[src/rtl/bp_pkg.sv]
// Shared types and helpers for the branch-history table sequencer:
// FSM state encoding, 2-bit counter constants and the saturating update.
package bp_pkg;

    localparam int BP_IDX_W = 7;
    localparam int BP_CTR_W = 2;

    typedef enum logic [1:0] {
        S_INIT,
        S_RUN,
        S_WRITE
    } bp_state_e;

    localparam logic [BP_CTR_W-1:0] CTR_SNT = 2'd0;
    localparam logic [BP_CTR_W-1:0] CTR_WNT = 2'd1;
    localparam logic [BP_CTR_W-1:0] CTR_WT  = 2'd2;
    localparam logic [BP_CTR_W-1:0] CTR_ST  = 2'd3;

    function automatic logic [BP_CTR_W-1:0] sat_update(input logic [BP_CTR_W-1:0] ctr,
                                                       input logic                taken);
        if (taken) begin
            return (ctr == CTR_ST) ? CTR_ST : ctr + 2'd1;
        end
        return (ctr == CTR_SNT) ? CTR_SNT : ctr - 2'd1;
    endfunction

endpackage

[src/rtl/bp_upd_fifo.sv]
// Small FIFO buffering resolved-branch updates ({idx, taken}) until the
// sequencer finds a free table slot for their read-modify-write.
module bp_upd_fifo #(
    parameter int W     = 8,
    parameter int DEPTH = 4
) (
    input  logic         clk,
    input  logic         rst_n,
    input  logic         push,
    input  logic         pop,
    input  logic         clr,
    input  logic [W-1:0] din,
    output logic         full,
    output logic         empty,
    output logic [W-1:0] head
);

    localparam int PTR_W = $clog2(DEPTH);

    logic [PTR_W:0] wr_ptr_q, wr_ptr_d;
    logic [PTR_W:0] rd_ptr_q, rd_ptr_d;
    logic [W-1:0]   mem_q [DEPTH];

    always_comb begin
        wr_ptr_d = wr_ptr_q;
        rd_ptr_d = rd_ptr_q;
        if (clr) begin
            wr_ptr_d = '0;
            rd_ptr_d = '0;
        end else begin
            if (push) wr_ptr_d = wr_ptr_q + (PTR_W+1)'(1);
            if (pop)  rd_ptr_d = rd_ptr_q + (PTR_W+1)'(1);
        end
    end

    // NOTE: state registers use non-blocking assignments so every flop samples pre-edge values.
    always_ff @(posedge clk or negedge rst_n) begin
        if (!rst_n) begin
            wr_ptr_q <= '0;
            rd_ptr_q <= '0;
        end else begin
            wr_ptr_q <= wr_ptr_d;
            rd_ptr_q <= rd_ptr_d;
        end
    end

    // NOTE: storage is deliberately not reset; the pointers alone define which entries are live.
    always_ff @(posedge clk) begin
        if (push && !clr) mem_q[wr_ptr_q[PTR_W-1:0]] <= din;
    end

    assign empty = (wr_ptr_q == rd_ptr_q);
    assign full  = (wr_ptr_q[PTR_W] != rd_ptr_q[PTR_W]) &&
                   (wr_ptr_q[PTR_W-1:0] == rd_ptr_q[PTR_W-1:0]);
    assign head  = mem_q[rd_ptr_q[PTR_W-1:0]];

endmodule

[src/rtl/bp_table_sequencer.sv]
// Owns the single port of the branch-history table: clear sweep, IF lookups
// and buffered ID updates applied as read-then-write.
module bp_table_sequencer
    import bp_pkg::*;
#(
    parameter int IDX_W = BP_IDX_W,
    parameter int DEPTH = 4,
    parameter int CTR_W = BP_CTR_W
) (
    input  logic             clk,
    input  logic             rst_n,
    input  logic             lookup_req,
    input  logic [IDX_W-1:0] lookup_idx,
    output logic             lookup_gnt,
    output logic             pred_valid,
    output logic             pred_taken,
    input  logic             upd_valid,
    input  logic [IDX_W-1:0] upd_idx,
    input  logic             upd_taken,
    output logic             upd_ready,
    input  logic             flush_req,
    output logic             busy_init,
    output logic             tbl_en,
    output logic             tbl_we,
    output logic [IDX_W-1:0] tbl_addr,
    output logic [CTR_W-1:0] tbl_wdata,
    input  logic [CTR_W-1:0] tbl_rdata
);

    localparam logic [IDX_W-1:0] INIT_LAST = '1;

    bp_state_e        state_q, state_d;
    logic [IDX_W-1:0] init_cnt_q, init_cnt_d;
    logic             flush_pend_q, flush_pend_d;
    logic             pred_valid_q;

    logic             fifo_push, fifo_pop, fifo_clr, fifo_full, fifo_empty;
    logic [IDX_W:0]   fifo_head;
    logic [IDX_W-1:0] head_idx;
    logic             head_taken;
    logic             tbl_en_c, tbl_we_c, enter_init;

    assign head_idx   = fifo_head[IDX_W:1];
    assign head_taken = fifo_head[0];
    assign upd_ready  = !fifo_full && (state_q != S_INIT);
    assign fifo_push  = upd_valid && upd_ready;
    assign fifo_clr   = enter_init;

    bp_upd_fifo #(.W(IDX_W + 1), .DEPTH(DEPTH)) u_upd_fifo (
        .clk   (clk),
        .rst_n (rst_n),
        .push  (fifo_push),
        .pop   (fifo_pop),
        .clr   (fifo_clr),
        .din   ({upd_idx, upd_taken}),
        .full  (fifo_full),
        .empty (fifo_empty),
        .head  (fifo_head)
    );

    // NOTE: every signal driven here gets a default first, so no path can infer a latch.
    always_comb begin
        state_d      = state_q;
        init_cnt_d   = init_cnt_q;
        flush_pend_d = flush_pend_q;
        tbl_en_c     = 1'b0;
        tbl_we_c     = 1'b0;
        tbl_addr     = '0;
        tbl_wdata    = '0;
        lookup_gnt   = 1'b0;
        fifo_pop     = 1'b0;
        enter_init   = 1'b0;

        unique case (state_q)
            S_INIT: begin
                tbl_en_c   = 1'b1;
                tbl_we_c   = 1'b1;
                tbl_addr   = init_cnt_q;
                init_cnt_d = init_cnt_q + IDX_W'(1);
                if (flush_req)                    enter_init = 1'b1;
                else if (init_cnt_q == INIT_LAST) state_d    = S_RUN;
            end
            S_RUN: begin
                // A full FIFO outranks lookups so updates cannot starve forever.
                if (fifo_full) begin
                    tbl_en_c = 1'b1;
                    tbl_addr = head_idx;
                    state_d  = S_WRITE;
                end else if (lookup_req) begin
                    tbl_en_c   = 1'b1;
                    tbl_addr   = lookup_idx;
                    lookup_gnt = 1'b1;
                end else if (!fifo_empty) begin
                    tbl_en_c = 1'b1;
                    tbl_addr = head_idx;
                    state_d  = S_WRITE;
                end
                if (flush_req) enter_init = 1'b1;
            end
            S_WRITE: begin
                tbl_en_c  = 1'b1;
                tbl_we_c  = 1'b1;
                tbl_addr  = head_idx;
                tbl_wdata = sat_update(tbl_rdata, head_taken);
                fifo_pop  = 1'b1;
                state_d   = S_RUN;
                if (flush_req) flush_pend_d = 1'b1;
                if (flush_req || flush_pend_q) enter_init = 1'b1;
            end
            default: state_d = S_INIT;
        endcase

        if (enter_init) begin
            state_d      = S_INIT;
            init_cnt_d   = '0;
            flush_pend_d = 1'b0;
        end
    end

    always_ff @(posedge clk or negedge rst_n) begin
        if (!rst_n) begin
            state_q      <= S_INIT;
            init_cnt_q   <= '0;
            flush_pend_q <= 1'b0;
            pred_valid_q <= 1'b0;
        end else begin
            state_q      <= state_d;
            init_cnt_q   <= init_cnt_d;
            flush_pend_q <= flush_pend_d;
            pred_valid_q <= lookup_gnt;
        end
    end

    // The port stays quiet while reset is held, even though the reset state is the sweep.
    assign tbl_en     = tbl_en_c && rst_n;
    assign tbl_we     = tbl_we_c && rst_n;
    assign busy_init  = (state_q == S_INIT);
    assign pred_valid = pred_valid_q;
    assign pred_taken = pred_valid_q && tbl_rdata[CTR_W-1];

endmodule

[config.mk]
export PLATFORM = ihp-sg13g2
export DESIGN_NAME = bp_table_sequencer
export DESIGN_NICKNAME = d
export VERILOG_FILES = /design/src/rtl/bp_pkg.sv /design/src/rtl/bp_upd_fifo.sv /design/src/rtl/bp_table_sequencer.sv
export SDC_FILE = /design/constraint.sdc
export NUM_CORES = 1
export LEC_CHECK = 0
export BUFFER_PORTS_ARGS = -buffer_cell sg13g2_buf_2
export CELL_PAD_IN_SITES_DETAIL_PLACEMENT = 1
export CELL_PAD_IN_SITES_GLOBAL_PLACEMENT = 1
export CORE_MARGIN = 20
export CORE_UTILIZATION = 25
export DETAILED_ROUTE_END_ITERATION = 10
export PLACE_DENSITY = 0.51
export SYNTH_ARGS = -nofsm -noshare
export SYNTH_HDL_FRONTEND = slang
export SYNTH_SLANG_ARGS = --single-unit
[constraint.sdc]
create_clock -name clk -period 1.99 [get_ports clk]
set_clock_uncertainty 0.2 [all_clocks]
set_input_delay 0.199 -clock clk [delete_from_list [all_inputs] [get_ports clk]]
set_output_delay 0.199 -clock clk [all_outputs]
set_load 0.02 [all_outputs]
==> flow_summary.ini, run 1 <==
[die]
die_area_mm2 = 0.0320
tapCellCount = 0
core_mm2 = 0.0188
die_w_um = 179
die_y_um = 179
num_rows = 36
ioPinCount = 38
initial_core_util = 0.256

[placed_design]
dpl.hpwl_um = 7690
gp_congestion = 0.473
port_buffers = 37
placed_cell_area_mm2 = 0.00540

[global_routing]
grt_max_degree = 9
use_metal4 = 0
antenna_found_initial = 0
grt.metal3_usage = 0.0743
use_metal2 = 0.106
grt_pass1_wl_um = 15600
grt_busiest_layer = Metal2
grt_usage = 0.0443
overflow = 0
grt_pass1_vias = 2301

[worst_hold_path]
hold_path_depth = 4
hp-start = upd_valid
hold_path.class = in -> reg
min_to = u_upd_fifo.wr_ptr_q[1]$_DFFE_PN0P_

[critical_path]
critPathArrivalTime_ps = 1420
r2r_slack_ps = 350
cpMaxStageDelayCell = dfrbpq_1
startpoint_type = register
r2r_cells = 5
worstSetupPathType = reg -> out
path_cells = xor2_1, or2_1, buf_1, a221oi_1, o21ai_1, buf_2
reg2reg_to = u_upd_fifo.mem_q[0][6]$_DFFE_PP_
cp-end-kind = output pin
worstPathRequired_ps = 1590
crit_fanout = 8
r2r_start = u_upd_fifo.rd_ptr_q[0]$_DFFE_PN0P_
slowest_delay_ps = 290

[routing]
wl_per_cell_um = 29.2
drt_wl_total_um = 9980
drtIter0Drc = 71
drcViolationCount = 0
vias = 2008
first_pass_iters = 4
ant_nets = 0
viasPerCell = 5.87

[clocking]
tritoncts = done
root_buffer = buf_4
cts_buffer_depth = 2
cts.reportedPaths.clkPinSlew_ps = 50
cts_buffers = 9
clkLatencyLatePin_ps = 230
clock_sinks = 49
h-tree-depth = 3

[sta]
tightest_slew_ps = 308
fin_setup_tns_ps = 0
max_freq_mhz = 550
hold_viol = 0
drv_slew = 0
rsz0062_at_grt = false
post-route-period-util = 0.913
fanout_violations = 0
maxSlewHeadroom = 0.877
setup_violations = 0
period_needed_ps = 1820

[synth]
yosys_warnings = 1
synth_seq_area_share = 0.498
ys_top_cells_by_area = dfrbpq_1 50%, mux2_1 12%, mux4_1 6.3%
synth_seq_cells = 49
synth_cell_types = 31
synthTopCellsByCount = 49 x dfrbpq_1, 33 x mux2_1, 17 x o21ai_1
syn-instance-count = 240
synth_top_area_cell = dfrbpq_1
synth_ff_type = dfrbpq_1
synth_top_area_share = 0.498
synth_area_mm2 = 0.00482
synth_most_common_cell = dfrbpq_1
synth.avg_cell_area_um2 = 20.1

[layout]
multi_input_comb_area_mm2 = 0.00220
drive_above_1_share = 0.173
fin_util = 0.307
antenna_cells = 0
syn2layout_area_growth_pct = 19.7
final_area_mm2 = 0.00577
seqCellArea_mm2 = 0.00240
nNetsFinal = 359
fill_cells = 1332

[power]
vdd_drop_max_v = 0.00401
leakage_nw = 810
power_density_mw_per_mm2 = 317

[run]
maxCapViolations = 0

[run_status]
status = complete, no violations
[stage by stage]
step	setup slack, ps	power (W)	instances	hold slack, ps
floorplan	459	0.00138	271	64.8
global placement	345	0.00142	314	79.6
detailed placement	312	0.00142	314	82.0
CTS	32.0	0.00185	341	22.9
global route	1.26	0.00190	342	33.6
finish	173	0.00183	342	34.0
[layer usage]
layer	share of wire	wire length, um	vias up
Metal1	-	-	1080
Metal5	0	0	-
Metal2	0.53	5280	920
Metal4	0.0063	63	0
Metal3	0.46	4630	8
[layout by cell type, fill, tap and decap left out, types with 2 or more instances in the layout]
cell type and count:
nor2_1 12, a21oi_1 6, buf_4 9, and4_1 7
xnor2_1 4, nor2b_1 3, nand2b_1 2, dfrbpq_1 49
o21ai_1 17, tiehi 32, nand2_1 12, mux2_1 33
a221oi_1 8, or3_1 3, nor3_2 3, nor4_2 2
nor4_1 3, inv_1 22, and3_1 8, dlygate4sd3_1 11
buf_1 15, mux4_1 8, buf_2 43, xor2_1 8
or2_1 3, nand4_1 5, nand3_1 3, and2_1 5
[report_power, final]
group	internal, W	switching (W)
registers	0.00133	0.00000527
clock network	0.000178	0.000236
logic	0.0000347	0.0000436
total	0.00154	0.000285
[worst max path at each step]
stage | startpoint | end | slack [ps]
6_report | u_upd_fifo.rd_ptr_q[0]$_DFFE_PN0P_ | tbl_addr[3] | 170
3_5_place_dp | state_q[0]$_DFFE_PN0P_ | tbl_addr[3] | 310
5_1_grt | u_upd_fifo.rd_ptr_q[1]$_DFFE_PN0P_ | tbl_addr[3] | 1
2_1_floorplan | u_upd_fifo.wr_ptr_q[2]$_DFFE_PN0P_ | u_upd_fifo.mem_q[2][0]$_DFFE_PP_ | 460
3_3_place_gp | state_q[0]$_DFFE_PN0P_ | tbl_addr[0] | 350
4_1_cts | state_q[0]$_DFFE_PN0P_ | tbl_addr[3] | 30
[critical path, delay by kind of cell, from the launching register on]
family                    cells  cell delay, ps
AOI/OAI and AO/OA             2             290
xor gates and xnor gates      1             190
buffers and inverters         2             270
DFF                           1             290
and+or+nand+nor               1             150
[registers in the layout (all words and copies together), names as in the netlist]
signal and count:
pred_valid 1, u_upd_fifo.mem_q 32, u_upd_fifo.wr_ptr_q 3, flush_pend_q 1
init_cnt_q 7, state_q 2, u_upd_fifo.rd_ptr_q 3
[final cells by class]
| class | instances | share of cell area |
|---|---|---|
| tie cells | 32 | 0.0403 |
| clock buffers | 9 | 0.0226 |
| clock inverters | 7 | 0.00660 |
| multi-input cells | 160 | 0.381 |
| repair buffers | 69 | 0.118 |
| inverters | 16 | 0.0154 |
| flip-flops and latches | 49 | 0.416 |
[logic make-up (layout without fill, tap and decap cells)]
family,count (synthesis),after routing,share of synthesized area
xor gates and xnor gates,12,12,0.0361
buffers and inverters,30,101,0.0444
DFF,49,49,0.498
AOI/OAI and AO/OA,33,33,0.0723
muxes,41,41,0.188
other,1,32,0.00151
and+or+nand+nor,74,74,0.160
[timing repair]
action                                 in CTS  in global routing
gates resized for setup                     0                  5
hold buffers                               11                  0
setup buffers                               0                  1
endpoints found under the hold margin      41                  0
setup endpoints to repair                   0                  7
No activity file was read; power rests on OpenSTA's default activity.
==> run 2: changes to the inputs <==
- CTS_BUF_LIST: unset -> sg13g2_buf_4 sg13g2_buf_8
- SETUP_SLACK_MARGIN: unset -> 0.3
- SYNTH_HIERARCHICAL: unset -> 1
==> run 2 against run 1 <==
Global-route usage is 0.38 points lower. Via count is 13% lower. Non-clock buffer count increased by 5. Synthesized cell count is 12% lower. Wire length is 12% lower.
==> flow_summary.ini, run 2 <==
[critical_path]
reg2reg_to = u_upd_fifo/mem_q[2][7]$_DFFE_PP_
critPathArrivalTime_ps = 1240
worstPathRequired_ps = 1590
r2r_cells = 10
crit_fanout = 6
startpoint_type = register
r2r_slack_ps = 420
cp-end-kind = output pin
worstSetupPathType = reg -> out
r2r_start = u_upd_fifo/wr_ptr_q[2]$_DFFE_PN0P_

[sta]
max_freq_mhz = 610
fin_ws_ps = 352
hold_ws_ps = 60.1
fanout_violations = 0
drv_slew = 0
fin_setup_tns_ps = 0
hold_viol = 0
setup_violations = 0
maxSlewHeadroom = 0.900
rsz0062_at_grt = true
period_needed_ps = 1640
post-route-period-util = 0.823
tightest_slew_ps = 251

[clocking]
tritoncts = done
h-tree-depth = 3
clock_sinks = 49
cts.reportedPaths.clkPinSlew_ps = 50
root_buffer = buf_4
cts_buffers = 9
clkLatencyLatePin_ps = 230
cts_buffer_depth = 2

[global_routing]
grt_max_degree = 9
grt_pass1_vias = 1966
grt_pass1_wl_um = 13700
antenna_found_initial = 0
overflow = 0
grt_usage = 0.0405

[placed_design]
dpl.hpwl_um = 6750
gp_congestion = 0.487
port_buffers = 37
pre_cts_slack_ps = 252

[die]
tapCellCount = 0
initial_core_util = 0.261
die_y_um = 174
die_area_mm2 = 0.0303
ioPinCount = 38
core_mm2 = 0.0172
num_rows = 34
die_w_um = 174

[synth]
synth_cell_types = 28
synth.avg_cell_area_um2 = 21.3
synth_ff_type = dfrbpq_1
ys_top_cells_by_area = dfrbpq_1 53%, mux2_1 13%, mux4_1 6.8%
synth_top_area_cell = dfrbpq_1
synth_seq_area_share = 0.534
syn-instance-count = 211
synth_area_mm2 = 0.00450
synth_top_area_share = 0.534
synthTopCellsByCount = 49 x dfrbpq_1, 32 x mux2_1, 18 x nor2_1
synth_seq_cells = 49
synth_most_common_cell = dfrbpq_1
yosys_warnings = 4

[run_status]
status = complete, no violations

[power]
p_comb_frac = 0.157
p_clk_frac = 0.171
p_total_w = 0.00240
leakage_nw = 724
p_int_w = 0.00194
netSwitchingPower_w = 0.000459
seqPwrFrac = 0.672
power_density_mw_per_mm2 = 428
vdd_drop_max_v = 0.00234
sw_frac_of_total = 0.192

[worst_hold_path]
hold_path.class = in -> reg
hold_path_depth = 4
min_to = pred_valid$_DFF_PN0_
hp-start = lookup_req

[layout]
antenna_cells = 0
final_common_cell = dfrbpq_1
nNetsFinal = 342
mostFrequentLayoutCells = 43 x dfrbpq_1, 42 x buf_2, 32 x mux2_1, 32 x tiehi, 21 x inv_1
syn2layout_area_growth_pct = 24.5
drive_above_1_share = 0.240
fill_cells = 1221
largest_reg_flops = 32

[routing]
viasPerCell = 5.37
first_pass_iters = 4
drtIter0Drc = 53
drcViolationCount = 0
vias = 1744
drt_wl_total_um = 8790
wl_per_cell_um = 27.0
ant_nets = 0

[run]
maxCapViolations = 0
run 2: cell count changes in the layout (fill, tap and decap cells not counted), sizes merged, moves of 6 or more:
| cell | before | now |
|---|---|---|
| and3 | 8 | 1 |
| xnor2 | 4 | 10 |
| a221oi | 8 | 0 |
| nor3 | 4 | 11 |
| and4 | 7 | 0 |
| buf | 67 | 74 |
| nor2 | 12 | 18 |
run 2: timing repair:
action,CTS,global route
pin swaps,4,13
endpoints found under the setup margin,18,33
hold buffers,9,0
cloned,0,0
gates resized for setup,10,11
setup buffers,7,2
endpoints found under the hold margin,34,0
run 2: layer usage:
metal,track usage,routed length (um),up-vias
Metal1,-,-,980
Metal4,0,0,0
Metal5,0,0,-
Metal2,0.0976,4730,764
Metal3,0.0677,4060,0
run 2: worst max path at each step:
| stage | start | to | cells past startpoint |
|---|---|---|---|
| 6_report | u_upd_fifo/wr_ptr_q[2]$_DFFE_PN0P_ | tbl_addr[6] | 9 |
| 5_1_grt | u_upd_fifo/rd_ptr_q[1]$_DFFE_PN0P_ | tbl_addr[6] | 8 |
| 4_1_cts | u_upd_fifo/rd_ptr_q[1]$_DFFE_PN0P_ | tbl_addr[6] | 8 |
| 3_5_place_dp | u_upd_fifo/wr_ptr_q[2]$_DFFE_PN0P_ | u_upd_fifo/mem_q[0][7]$_DFFE_PP_ | 7 |
| 3_3_place_gp | u_upd_fifo/rd_ptr_q[0]$_DFFE_PN0P_ | tbl_addr[1] | 6 |
| 2_1_floorplan | u_upd_fifo/rd_ptr_q[1]$_DFFE_PN0P_ | u_upd_fifo/mem_q[3][0]$_DFFE_PP_ | 9 |
run 2: cells by family after synthesis:
kind of cell,after synthesis,synth area share
flops,49,0.534
compound gates,26,0.0577
simple gates,58,0.123
mux,40,0.197
other cells,1,0.00161
buf+inv,21,0.0355
xor+xnor,16,0.0517
run 2: area by class of cell:
| type | count | area [um2] | share of cell area |
|---|---|---|---|
| inverters | 14 | 76.2 | 0.0136 |
| repair buffers | 74 | 764 | 0.137 |
| clock buffers | 9 | 131 | 0.0233 |
| multi-input cells | 140 | 1940 | 0.347 |
| flip-flops and latches | 49 | 2410 | 0.431 |
| clock inverters | 7 | 38.1 | 0.00681 |
| tie cells | 32 | 232 | 0.0415 |
run 2: power groups by stage:
stage	clock [W]	sequential, W	combinational, W
6_report	0.000410	0.00161	0.000376
4_1_cts	0.000424	0.00161	0.000385
3_3_place_gp	0	0.00163	0.000359
2_1_floorplan	0	0.00161	0.000259
3_5_place_dp	0	0.00163	0.000363
5_1_grt	0.000461	0.00162	0.000419
run 2: worst max-delay path, stage by stage, from the launching register on:
cell and delay, ps:
dfrbpq_2 200, xnor2_1 100, buf_2 100, nor2_2 40, buf_8 80, nor3_2 130, buf_8 120, a22oi_1 60
o21ai_1 60, buf_2 130
run 2: per-stage QoR:
| stage | util | area, um2 | cells |
|---|---|---|---|
| 4_1_cts | 0.323 | 5550 | 323 |
| 6_report | 0.325 | 5600 | 325 |
| 3_5_place_dp | 0.298 | 5120 | 291 |
| 3_3_place_gp | 0.298 | 5120 | 291 |
| 5_1_grt | 0.325 | 5600 | 325 |
| 2_1_floorplan | - | 4730 | 242 |
==> run 3: changes to the inputs <==
- clock period: 1.99 -> 1.6 ns (I/O delays scaled with it)
==> run 3 against run 2 <==
Via count grew 5.5%. Wire length shrank 0.32%. Critical path type unchanged. Die area is the same. The run now ends with negative setup slack unresolved. Critical path depth shrank 2. Global-route usage is essentially flat. Total power grew 26%.
==> flow_summary.ini, run 3 (synthesized netlist as in run 2, its figures left out) <==
[run_status]
status = finished, violations left
violations = negative setup slack

[critical_path]
worstSetupPathType = reg -> out
critPathArrivalTime_ps = 1240
crit_buf_inv = 1
slowest_delay_ps = 200
crit_fanout = 6
cpMaxStageDelayCell = dfrbpq_2
worstPathRequired_ps = 1240
path_cells = xnor2_1, and3_1, nor2_2, o21ai_1, and2_2, o21ai_1, buf_2
cp-end-kind = output pin
startpoint_type = register
crit_family = simple AND/OR/NAND/NOR gates
r2r_start = u_upd_fifo/rd_ptr_q[2]$_DFFE_PN0P_
reg2reg_to = u_upd_fifo/mem_q[0][6]$_DFFE_PP_
cpMostUsedCell = o21ai_1
r2r_cells = 10
r2r_slack_ps = 70

[clocking]
clkLatencyLatePin_ps = 240
cts.reportedPaths.clkPinSlew_ps = 50
tritoncts = done
root_buffer = buf_4
cts_buffers = 9
h-tree-depth = 3
cts_buffer_depth = 2
clock_sinks = 49

[placed_design]
port_buffers = 37
placed_cell_area_mm2 = 0.00519
pre_cts_slack_ps = 95.1
gp_congestion = 0.489
dpl.hpwl_um = 6680

[die]
die_w_um = 174
die_area_mm2 = 0.0303
core_mm2 = 0.0172
initial_core_util = 0.261
num_rows = 34
ioPinCount = 38
die_y_um = 174
tapCellCount = 0

[layout]
antenna_cells = 0
syn2layout_area_growth_pct = 33.1
largest_reg_flops = 32
fill_cells = 1201
mostFrequentLayoutCells = 44 x buf_2, 41 x dfrbpq_1, 32 x mux2_1, 32 x tiehi, 21 x buf_1
seqCellArea_mm2 = 0.00241
final_common_cell = buf_2
multi_input_comb_area_mm2 = 0.00196
nNetsFinal = 359
final_area_mm2 = 0.00599
drive_above_1_share = 0.278

[worst_hold_path]
hp-start = lookup_req
min_to = state_q[1]$_DFFE_PN0P_
hold_path.class = in -> reg
hold_path_depth = 5

[global_routing]
antenna_found_initial = 0
grt_pass1_vias = 2042
overflow = 0
grt_max_degree = 9
grt_busiest_layer = Metal2
use_metal2 = 0.0966
grt_pass1_wl_um = 13700
grt.metal3_usage = 0.0689
grt_usage = 0.0406
use_metal4 = 0

[run]
maxCapViolations = 0

[sta]
tightest_slew_ps = 271
hold_viol = 0
period_needed_ps = 1600
max_freq_mhz = 624
hold_ws_ps = 66.3
fanout_violations = 0
rsz0062_at_grt = true
fin_ws_ps = -2.58
setup_violations = 3
post-route-period-util = 1.00
maxSlewHeadroom = 0.892
drv_slew = 0

[routing]
drtIter0Drc = 60
drt_wl_total_um = 8760
wl_per_cell_um = 25.6
viasPerCell = 5.38
drcViolationCount = 0
first_pass_iters = 4
ant_nets = 0
vias = 1840

[power]
leakage_nw = 709
power_density_mw_per_mm2 = 506
vdd_drop_max_v = 0.00335
[run 3: how the worst max path moves through the flow]
stage	start	end	slack (ps)	depth (start not counted)
floorplan	u_upd_fifo/rd_ptr_q[1]$_DFFE_PN0P_	u_upd_fifo/mem_q[3][0]$_DFFE_PP_	-20	9
global placement	u_upd_fifo/rd_ptr_q[0]$_DFFE_PN0P_	tbl_wdata[0]	140	6
detailed placement	u_upd_fifo/rd_ptr_q[0]$_DFFE_PN0P_	tbl_wdata[1]	100	6
CTS	u_upd_fifo/rd_ptr_q[1]$_DFFE_PN0P_	tbl_addr[2]	-30	7
global route	u_upd_fifo/wr_ptr_q[1]$_DFFE_PN0P_	tbl_addr[2]	-120	7
finish	u_upd_fifo/wr_ptr_q[1]$_DFFE_PN0P_	tbl_addr[4]	-3	7
[run 3: metrics by stage]
stage / power [W] / util / setup TNS [ps] / std cells
after global placement: 0.00249 / 0.301 / 0 / 294
after CTS: 0.00304 / 0.340 / -63.1 / 336
after global routing: 0.00317 / 0.348 / -1040 / 342
final: 0.00303 / 0.348 / -4.80 / 342
after detailed placement: 0.00249 / 0.301 / 0 / 294
after floorplan: 0.00232 / - / -198 / 242
[run 3: repair_timing]
item	4_1_cts	5_1_grt
resized for setup	29	19
endpoints found under the hold margin	38	0
pin swaps	16	18
endpoints found under the setup margin	49	55
setup buffers	16	6
hold buffers	10	0
[run 3: per-layer routing]
| metal | vias up | wire length, um | part of all wire |
|---|---|---|---|
| Metal1 | 1014 | - | - |
| Metal2 | 822 | 4660 | 0.53 |
| Metal3 | 4 | 4080 | 0.47 |
| Metal4 | 0 | 20 | 0.0023 |
| Metal5 | - | 0 | 0 |
[run 3: cell type report]
| cell class | count | area share |
|---|---|---|
| inverter | 14 | 0.0149 |
| tie | 32 | 0.0388 |
| clock inverter | 7 | 0.00637 |
| clock buffer | 9 | 0.0218 |
| multi-input combinational | 140 | 0.328 |
| timing repair buffer | 91 | 0.187 |
| sequential | 49 | 0.403 |
[run 3: tightest hold or removal path: stages]
cell and delay (ps):
buf_2 80, nor2_2 40, buf_1 80, nor2_2 70, nor3_1 40
[run 3: power breakdown]
group          switching, W  total [W]  internal [W]
clock network      0.000278   0.000499      0.000221
logic              0.000221   0.000522      0.000301
registers         0.0000778    0.00200       0.00193
